**src/rtl/queen_solver.sv**
```systemverilog
// Backtracking N-queens search engine that streams each complete safe placement over valid/ready.
// Build option QUEEN_STOP_FIRST_EN: finish the search after the first accepted solution.

module queen_solver #(
  parameter int N       = 8,
  parameter int COUNT_W = 8
) (
  input  logic               clk,
  input  logic               rst,
  input  logic               start,
  output logic               busy,
  output logic               done,
  output logic               sol_valid,
  input  logic               sol_ready,
  output logic [23:0]        sol_cols,
  output logic [COUNT_W-1:0] solution_count
);

  typedef enum logic [2:0] {
    S_IDLE,
    S_TRY,
    S_NEXT,
    S_BACK,
    S_EMIT,
    S_DONE
  } state_t;

  localparam logic [2:0] LAST = 3'(N - 1);

`ifdef QUEEN_STOP_FIRST_EN
  localparam state_t S_AFTER_EMIT = S_DONE;
`else
  localparam state_t S_AFTER_EMIT = S_NEXT;
`endif

  state_t             r_state;
  state_t             w_state_nxt;
  logic [2:0]         r_col [8];
  logic [2:0]         r_row;
  logic [2:0]         r_k;
  logic [COUNT_W-1:0] r_count;

  logic [2:0] w_col_row;
  logic [2:0] w_col_k;
  logic [2:0] w_row_dist;
  logic [2:0] w_col_dist;
  logic [2:0] w_row_inc;
  logic       w_k_at_row;
  logic       w_row_last;
  logic       w_conflict;

  // Pair check: queen in row r_k against the candidate queen in row r_row.
  assign w_col_row  = r_col[r_row];
  assign w_col_k    = r_col[r_k];
  assign w_row_dist = r_row - r_k;
  assign w_col_dist = (w_col_row >= w_col_k) ? (w_col_row - w_col_k) : (w_col_k - w_col_row);
  assign w_conflict = (w_col_k == w_col_row) || (w_row_dist == w_col_dist);
  assign w_k_at_row = (r_k == r_row);
  assign w_row_last = (r_row == LAST);
  assign w_row_inc  = r_row + 3'd1;

  // NOTE: sequential state uses non-blocking assignments only, so every register samples pre-edge values.
  always_ff @(posedge clk) begin
    if (rst) r_state <= S_IDLE;
    else     r_state <= w_state_nxt;
  end

  // NOTE: the next-state default is assigned first so no path through this block infers a latch.
  always_comb begin
    w_state_nxt = r_state;
    case (r_state)
      S_IDLE, S_DONE: if (start) w_state_nxt = S_TRY;
      S_TRY: begin
        if (w_k_at_row) begin
          if (w_row_last) w_state_nxt = S_EMIT;
        end else if (w_conflict) begin
          w_state_nxt = S_NEXT;
        end
      end
      S_NEXT:  w_state_nxt = (w_col_row == LAST) ? S_BACK : S_TRY;
      S_BACK:  w_state_nxt = (r_row == 3'd0) ? S_DONE : S_NEXT;
      S_EMIT:  if (sol_ready) w_state_nxt = S_AFTER_EMIT;
      default: w_state_nxt = S_IDLE;
    endcase
  end

  always_ff @(posedge clk) begin
    if (rst) begin
      // NOTE: the column array is only eight small registers and its contents appear on sol_cols, so it is reset explicitly.
      for (int i = 0; i < 8; i++) r_col[i] <= 3'd0;
      r_row   <= 3'd0;
      r_k     <= 3'd0;
      r_count <= '0;
    end else begin
      case (r_state)
        S_IDLE, S_DONE: begin
          if (start) begin
            for (int i = 0; i < 8; i++) r_col[i] <= 3'd0;
            r_row   <= 3'd0;
            r_k     <= 3'd0;
            r_count <= '0;
          end
        end
        S_TRY: begin
          if (w_k_at_row) begin
            if (!w_row_last) begin
              r_row            <= w_row_inc;
              r_col[w_row_inc] <= 3'd0;
              r_k              <= 3'd0;
            end
          end else if (!w_conflict) begin
            r_k <= r_k + 3'd1;
          end
        end
        S_NEXT: begin
          if (w_col_row != LAST) begin
            r_col[r_row] <= w_col_row + 3'd1;
            r_k          <= 3'd0;
          end
        end
        S_BACK: if (r_row != 3'd0) r_row <= r_row - 3'd1;
        S_EMIT: begin
          if (sol_ready && (r_count != '1)) r_count <= r_count + COUNT_W'(1);
        end
        default: ;
      endcase
    end
  end

  assign busy           = (r_state == S_TRY) || (r_state == S_NEXT) ||
                          (r_state == S_BACK) || (r_state == S_EMIT);
  assign done           = (r_state == S_DONE);
  assign sol_valid      = (r_state == S_EMIT);
  assign solution_count = r_count;

  // Rows beyond the board size always read as zero.
  always_comb begin
    sol_cols = '0;
    for (int i = 0; i < 8; i++) begin
      if (i < N) sol_cols[3*i +: 3] = r_col[i];
    end
  end

endmodule

```
**config.mk**
```make
export PLATFORM = asap7
export DESIGN_NAME = queen_solver
export DESIGN_NICKNAME = d
export VERILOG_FILES = /design/src/rtl/queen_solver.sv
export SDC_FILE = /design/constraint.sdc
export NUM_CORES = 1
export LEC_CHECK = 0
export ABC_AREA = 0
export BUFFER_PORTS_ARGS = -buffer_cell BUFx2_ASAP7_75t_R
export CORE_MARGIN = 1.2
export CORE_UTILIZATION = 50
export CORNER = WC
export CTS_CLUSTER_DIAMETER = 10
export DETAILED_ROUTE_END_ITERATION = 6
export HOLD_SLACK_MARGIN = 15.0
export PLACE_DENSITY = 0.71
export SYNTH_ARGS = -nofsm -noshare
export SYNTH_HDL_FRONTEND = slang
export SYNTH_SLANG_ARGS = --single-unit
```
**constraint.sdc**
```tcl
# times in ps, capacitances in fF
create_clock -name clk -period 1060 [get_ports clk]
set_input_delay 159 -clock clk [delete_from_list [all_inputs] [get_ports clk]]
set_output_delay 159 -clock clk [all_outputs]
set_load 2 [all_outputs]
```
==> results summary, run 1 <==
The run finished with clean final reports. The number of nets with antenna violations after detailed routing came out at 0. The top cell type by area accounts for 27.51% of the synthesized area. The clock input transition at the sequential cells of the worst setup and hold paths came out at approximately 64 ps. The hold violation count in the final report came to 0. The delay of the slowest cell on the worst path came out at ~88 ps.

The areal power density over the cells came out at ~2500 nW/um^2. In this run the worst path has a maximum fanout of 24. The fraction of layout cells with a size suffix above 1 came out at 33.33%.

STA classifies the critical path endpoint as a register. After legalization and detailed placement, the total HPWL measured roughly 800 microns. The path with the worst hold slack has its endpoint at r_col[1][0]. TritonCTS built the clock tree. The clock period minus final worst setup slack came out at ~680 ps. The count of inserted antenna diode cells came out at 0. Summing the sequential cell areas from Yosys gives between 20 and 30% of the chip area. The combined buffer and inverter count along the critical path is 1. The async set-reset flop share out of synthesis came out at 0%. The worst hold path begins at r_col[1][0].

The startpoint type of the worst setup path is a register. The critical path is of the reg -> reg type. In the final layout, the multi-input gates occupy 31.77 sq um.

The total setup violations reported at the end of the flow is 0. The number of maximum-capacitance constraint violations came out at 0. The cell at the root of the clock tree is BUFx2_ASAP7_75t_R. By instance count, the cell type seen most on the critical path is OA211x2_ASAP7_75t_R. The number of nets in the finished design is 454. The die area came out at roughly 150 sq um. The most used flip-flop cell after synthesis is DFFHQNx1_ASAP7_75t_R. Among all cell types in the netlist, the one instantiated most often is INVx1_ASAP7_75t_R. The die extent in x is 12.38 microns. The net count after synthesis came out at ~430. The first-pass GRT wire length came out at ~1600 microns. In this run the vertical extent of the chip is roughly 12 microns.

The worst-case vdd ir drop is ~0.9 mV. Adding up every negative setup slack in the final design gives 0 ps. Walking the worst path, the cells encountered are BUFx2 > NAND2x1 > OA211x2 > OR3x1 > OA211x2 > MAJx2 > AO22x2 > XOR2x2 > OA31x2 > AND2x2 > AO32x1. Data arrives at the worst endpoint at 747 ps. Sorting the synthesized cells by how often they occur yields INVx1_ASAP7_75t_R (53), DFFHQNx1_ASAP7_75t_R (47), NAND2x1_ASAP7_75t_R (41). The total length of routed wires came out at 1012 microns. The post-synthesis instance total is ~420.

The number of buffers created by CTS came out at 5. After filler insertion, the fill cell instance count of the layout stands at 521. A synthesized cell averages approximately 0.12 sq um.

The area of the core came out at 96.58 sq um. Buffers inserted to repair hold after CTS numbered 0. The routability-driven placement congestion ratio is 0.5769.

The warning count from the yosys run came out at 1. The clock tree synthesis step divided the H-tree into 2 levels. The worst slack on hold paths came out at ~94 ps.

The number of max-slew violations in the final report is 0. The initial core utilization came out at between 50% and 60%. The number of iterations in the first detailed-routing pass is 3. Setup repair after global routing left no endpoint under its margin. The reg-to-reg endpoint is r_k[2]. After detailed routing, the average wire length per cell comes to between 1.5 and 2 microns.

The data required time of the critical path is around 1100 ps. CTS saw 47 sinks. The ratio of final minimum period to clock period came out at between 60 and 70%. The largest clock skew in the final design came out at about 12 ps.

The area added between synthesis and finish is 7.521%. After detailed routing, the number of remaining DRC violations is 0. The top-level I/O count is 39. The worst hold path belongs to the class reg -> reg.

The length in cells of the worst reg-to-reg path is 11. The worst-margin pin slew is between 200 and 250 ps. The total grt overflow is 0. The cell area that synthesis handed to floorplanning was approximately 50 sq um. The maximum number of pins on one net before global-route repair came out at 25. The critical path's slowest cell is BUFx2_ASAP7_75t_R. The number of port buffers is 38. The final standard cell utilization of the core is 55.46%. Summing all flip-flop and latch instances after layout gives between 10 and 15 sq um.

For this run, the total global-route usage over all layers was measured as 7.980%. The overall via count from detail_route is roughly 3800. By area the synthesized netlist is led by DFFHQNx1_ASAP7_75t_R (28%), NAND2x1_ASAP7_75t_R (7.2%), OR3x1_ASAP7_75t_R (5.6%), OA21x2_ASAP7_75t_R (5.5%), AND3x1_ASAP7_75t_R (5.4%).

The cell leakage power is between 0.7 and 0.8 uW. Across all register-to-register paths, the minimum setup slack is between 300 and 400 ps. The average via count per standard cell is about 7.3. The number of global-route vias before repair was 3433. The number of standard-cell rows in the floorplan came out at 36. After synthesis, the netlist uses 35 different library cells. The clock passes through at most 2 buffers. The final instance area came out at approximately 54 sq um. The largest area contributor in the synthesized netlist is DFFHQNx1_ASAP7_75t_R.

The worst hold path cell count is 2. The clock latency at the later pin of the worst-skew pair came out at 86 ps. The design draws ~140 uW. The post-cts repair resize count came out at 0. Counting flops and latches in the post-synthesis netlist gives 47. The worst pin sits at a relative slew slack of approximately 33%. Once the clock tree was built, the setup fixing pass inserted 0 buffers.

The maximum clock rate came out at 1.460 GHz. The placed cell area came out at around 53 sq um. The cell family contributing the most delay on the critical path is compound AO/OA/AOI/OAI gates. The first routing iteration left between 50 and 60 violations.
-- worst register-to-register path, delay by kind of cell, from the launching register on --
kind | cells | stage delay [ps]
fa+ha+maj | 1 | 47
compound gates | 5 | 268
flops | 1 | 85
simple gates | 3 | 121
xor+xnor | 1 | 56
buf+inv | 1 | 88
-- layout make-up --
type | count | share of cell area, %
clock inverters | 1 | 0.1361
multi-input cells | 302 | 59.31
flip-flops and latches | 47 | 25.59
clock buffers | 7 | 1.279
well taps | 72 | 3.919
repair buffers | 40 | 5.444
inverters | 53 | 4.328
-- per-layer routing --
metal	share of wire, %	wire length [microns]	up-vias	GRT usage [%]
M1	-	-	1501	-
M3	49	497	192	16.14
M5	2.6	26	0	1.729
M2	40	409	2080	18.85
M6	0	0	0	0
M7	0	0	-	0
M4	7.7	78	35	1.939
-- metrics by stage --
step / instances / setup slack, ps
floorplan: 422 / 427.6
global placement: 514 / 393.3
detailed placement: 514 / 387.9
CTS: 522 / 379.4
global route: 522 / 359.7
finish: 522 / 375.1
-- cells by family after synthesis --
family,after synthesis,synth area share [%]
and+or+nand+nor,168,30.47
AOI/OAI and AO/OA,116,27.57
DFF,47,27.51
buffers and inverters,73,8.721
adders and majority gates,4,1.200
xor gates and xnor gates,14,4.536
-- report_power, final --
group | internal, uW | total (uW) | switching [uW]
clock | 8.59 | 21.8 | 13.2
combinational | 29.7 | 64.3 | 34.0
sequential | 44.4 | 49.5 | 4.90
-- cells in the final DEF (no fill, tap or decap), drive strengths merged, types with 2 or more instances in the layout --
cell type	netlist	layout
AO31	2	2
OA21	27	27
OR4	4	4
OA31	2	2
AND2	26	26
OR3	32	32
AND4	4	4
AND3	31	31
AO211	2	2
XOR2	7	7
DFFHQN	47	47
INV	53	54
XNOR2	7	7
OAI22	2	2
OR2	9	9
AOI221	5	5
AOI21	7	7
AO21	30	30
NOR2	16	16
OAI21	10	10
NAND2	41	41
NOR3	5	5
AO22	2	2
BUF	20	47
MAJ	3	3
OA211	17	17
AO221	5	5
AO32	3	3
AOI211	2	2
-- how the worst max path moves through the flow --
stage | startpoint | to | cells after the start
6_report | register | r_k[2] | 11
3_3_place_gp | register | register | 11
3_5_place_dp | register | register | 11
4_1_cts | register | r_k[2] | 11
2_1_floorplan | register | register | 13
5_1_grt | register | register | 11
Note: power is estimated with default switching activity, not from simulation.
==> run 2: changes to the inputs <==
==> constraint.sdc (replaced) <==
# times in ps, capacitances in fF
create_clock -name clk -period 642 [get_ports clk]
set_input_delay 96.3 -clock clk [delete_from_list [all_inputs] [get_ports clk]]
set_output_delay 96.3 -clock clk [all_outputs]
set_load 2 [all_outputs]
==> results summary, run 2 (synthesized netlist as in run 1, its figures left out) <==
The reg-to-reg endpoint is r_k[2]. The placed cell area came to 53.77 sq um (+1.8%). The initial core utilization is 51.59% (unchanged). The count of inserted antenna diode cells is 0 (unchanged).

The internal power summed over all cells is 135.3 uW (+64%). STA classifies the critical path startpoint as a register. The clock period minus final worst setup slack is 639.8 ps (-45.20 ps). The DRC violation total after the first TritonRoute iteration came out at 84 (+65%).

The first-pass GRT wire length came out at 1633 microns (+1.7%). The worst hold path begins at rst. The worst setup path is captured at a register. The data arrival time of the critical path is 701 ps (-45 ps). The area added between synthesis and finish came out at 10.89%. The total length of routed wires was 1030 microns (+1.8%). The critical path's slowest cell is DFFHQNx1_ASAP7_75t_R. The worst slew margin relative to its limit came out at 29.10% (-3.8 points). The wire length on M2 came to 402 microns (-1.7%).

The number of port buffers came to 38 (unchanged). The data required time of the critical path is 704 ps (-418 ps). By startpoint and endpoint, the worst setup path is classified as reg -> reg.

The routed wire length on M4 came out at 92 microns (+18%). The average via count per standard cell is 7.129 (-2.3%). The worst hold path terminates at solution_count[1]. In the layout the commonest cells are BUFx2_ASAP7_75t_R (60), INVx1_ASAP7_75t_R (53), DFFHQNx1_ASAP7_75t_R (47), NAND2x1_ASAP7_75t_R (40), OR3x1_ASAP7_75t_R (32). The areal power density over the cells came out at 4041 nW/um^2 (+60%).

The worst-margin pin slew came out at 226.9 ps (+12.15 ps). The total setup violations reported at the end of the flow is 0 (unchanged). The run finished with clean final reports. The top-level I/O count came out at 39 (unchanged). The clock latency at the later pin of the worst-skew pair came out at 85 ps (about the same).

The worst setup margin came out at 2.248 ps (-372.8 ps). The number of buffers created by CTS came out at 5 (unchanged). The non-filler instance count after layout is 542 (+3.8%).

The overall via count from detail_route is 3864 (+1.5%). The H-tree depth was 2 (unchanged). The switching share of power came out at 39.05% (+0.61 points). The cell leakage power came out at 0.8060 uW (+5.9%).

The tree is rooted in a BUFx2_ASAP7_75t_R. The average detailed-routed wire length per instance is 1.900 microns (-2.0%). The area of the core came out at 96.58 sq um (unchanged). The fraction of layout cells with a size suffix above 1 is 36.81% (+3.5 points).

Setup repair after global routing could not meet its margin everywhere. The delay of the slowest cell on the worst path was 108 ps (+20 ps). The sink count of the clock tree came out at 47 (unchanged). The worst hold path cell count came out at 2 (unchanged). The worst hold-check path type is in -> reg.

The number of global-route vias before repair is 3543 (+3.2%). The largest clock skew in the final design came out at 9.168 ps (-2.384 ps). The die extent in x is 12.38 microns (unchanged). The ratio of final minimum period to clock period came out at 99.65% (+35 points). The final instance area came out at 55.24 sq um (+3.1%). The DRC violation count after routing is 0 (unchanged). The placed cell count came out at 525 (+2.1%). Walking the worst path, the cells encountered are BUFx6f > NAND2x2 > OA211x2 > OR3x1 > OA211x2 > MAJx2 > AO22x2 > XOR2x2 > OA31x2 > AND2x2 > AO32x1.

The reported net switching power was 87.17 uW (+67%). The clock input transition at the sequential cells of the worst setup and hold paths is 63 ps (about the same). The register-to-register setup slack came out at 2 ps (-373 ps). The worst setup slack after placement came to 15.13 ps (-372.7 ps).

The hold violation count in the final report came out at 0 (unchanged). The routability-driven placement congestion ratio came out at 0.5706 (-1.1%). The routed wire length on M3 is 505 microns (+1.6%). The number of max-slew violations in the final report came out at 0 (unchanged). The top fanout value on the critical path is 6 (-75%). The number of nets in the finished design is 475 (+4.6%).

TritonCTS built the clock tree. The total grt overflow came to 0 (unchanged). The maximum number of pins on one net before global-route repair was 25 (unchanged). The length in cells of the worst reg-to-reg path came to 11 (unchanged). The number of standard-cell rows in the floorplan came out at 36 (unchanged). The part of the total power dissipated in the clock network is 13.0% (-3.1 points). The library cell used most frequently in the layout, excluding fill and tap cells, is BUFx2_ASAP7_75t_R. The hold-fix buffer count after cts came out at 0 (unchanged). The die area came out at 153.3 sq um (unchanged).

The combinational group share of total power came out at 52.3% (+4.9 points). In this design, the critical path's most frequently occurring cell is OA211x2_ASAP7_75t_R. The HPWL after detailed placement is 806.8 microns (+0.91%). The number of maximum-capacitance constraint violations is 0 (unchanged). The worst-case vdd ir drop came to 1.588 mV (+77%). The number of nets with antenna violations after detailed routing came to 0 (unchanged). The final standard cell utilization of the core came out at 57.20% (+1.7 points). The number of iterations in the first detailed-routing pass is 4 (+1).

The total global-route track usage came out at 8.183% (+0.20 points). The sequential share of power came out at 34.7% (-1.8 points). The maximum clock rate is 1.563 GHz (+7.1%).

The deepest clock path buffer count is 2 (unchanged). The vertical die dimension is 12.38 microns (unchanged).
==> run 2: power groups by stage <==
stage / combinational [uW] / sequential (uW) / clock [uW]
6_report: 117 / 77.5 / 29.0
5_1_grt: 122 / 77.8 / 31.6
4_1_cts: 113 / 77.3 / 29.5
3_5_place_dp: 112 / 80.2 / 0
3_3_place_gp: 112 / 80.3 / 0
2_1_floorplan: 103 / 78.9 / 0
==> run 2: metrics by stage <==
step | TNS [ps] | power, uW | hold WS [ps]
after global placement | 0 | 192.3 | 93.03
after CTS | 0 | 219.4 | 56.66
after detailed placement | 0 | 192.6 | 93.53
final | 0 | 223.3 | 60.08
after global routing | -72.86 | 231.8 | 54.38
after floorplan | 0 | 181.4 | 90.88
==> run 2: what timing repair did <==
action,CTS,global route
setup buffers,0,8
endpoints found under the setup margin,0,14
endpoints found under the hold margin,0,0
resized for setup,0,7
==> run 2: worst max-delay path by stage <==
| stage | start | depth (start not counted) | endpoint | slack, ps |
|---|---|---|---|---|
| finish | register | 11 | r_k[2] | 2 |
| global placement | register | 10 | r_k[2] | 18 |
| detailed placement | register | 11 | register | 15 |
| CTS | register | 11 | r_k[2] | 3 |
| global route | register | 13 | register | -13 |
| floorplan | register | 13 | register | 10 |
==> run 2: critical path, delay by kind of cell (launching register included) <==
| kind | cells | cell delay, ps |
|---|---|---|
| AO/OA/AOI/OAI | 5 | 258 |
| XOR/XNOR | 1 | 55 |
| adder cells (fa/ha/maj) | 1 | 47 |
| buffers and inverters | 1 | 43 |
| flip-flops | 1 | 108 |
| AND/OR/NAND/NOR | 3 | 104 |
==> run 2: layout make-up <==
type | count | area [sq um]
fillers | 565 | 41.33
multi-input cells | 302 | 31.86
flip-flops and latches | 47 | 13.71
repair buffers | 61 | 4.753
inverters | 53 | 2.318
well taps | 72 | 2.100
clock buffers | 6 | 0.4374
clock inverters | 1 | 0.07290
==> run 2: per-layer routing <==
layer | share of wire, % | GRT usage, % | up-vias
M2 | 39 | 18.54 | 2092
M4 | 8.9 | 2.358 | 33
M7 | 0 | 0 | -
M5 | 2.8 | 2.108 | 0
M1 | - | - | 1543
M3 | 49 | 16.68 | 196
M6 | 0 | 0 | 0
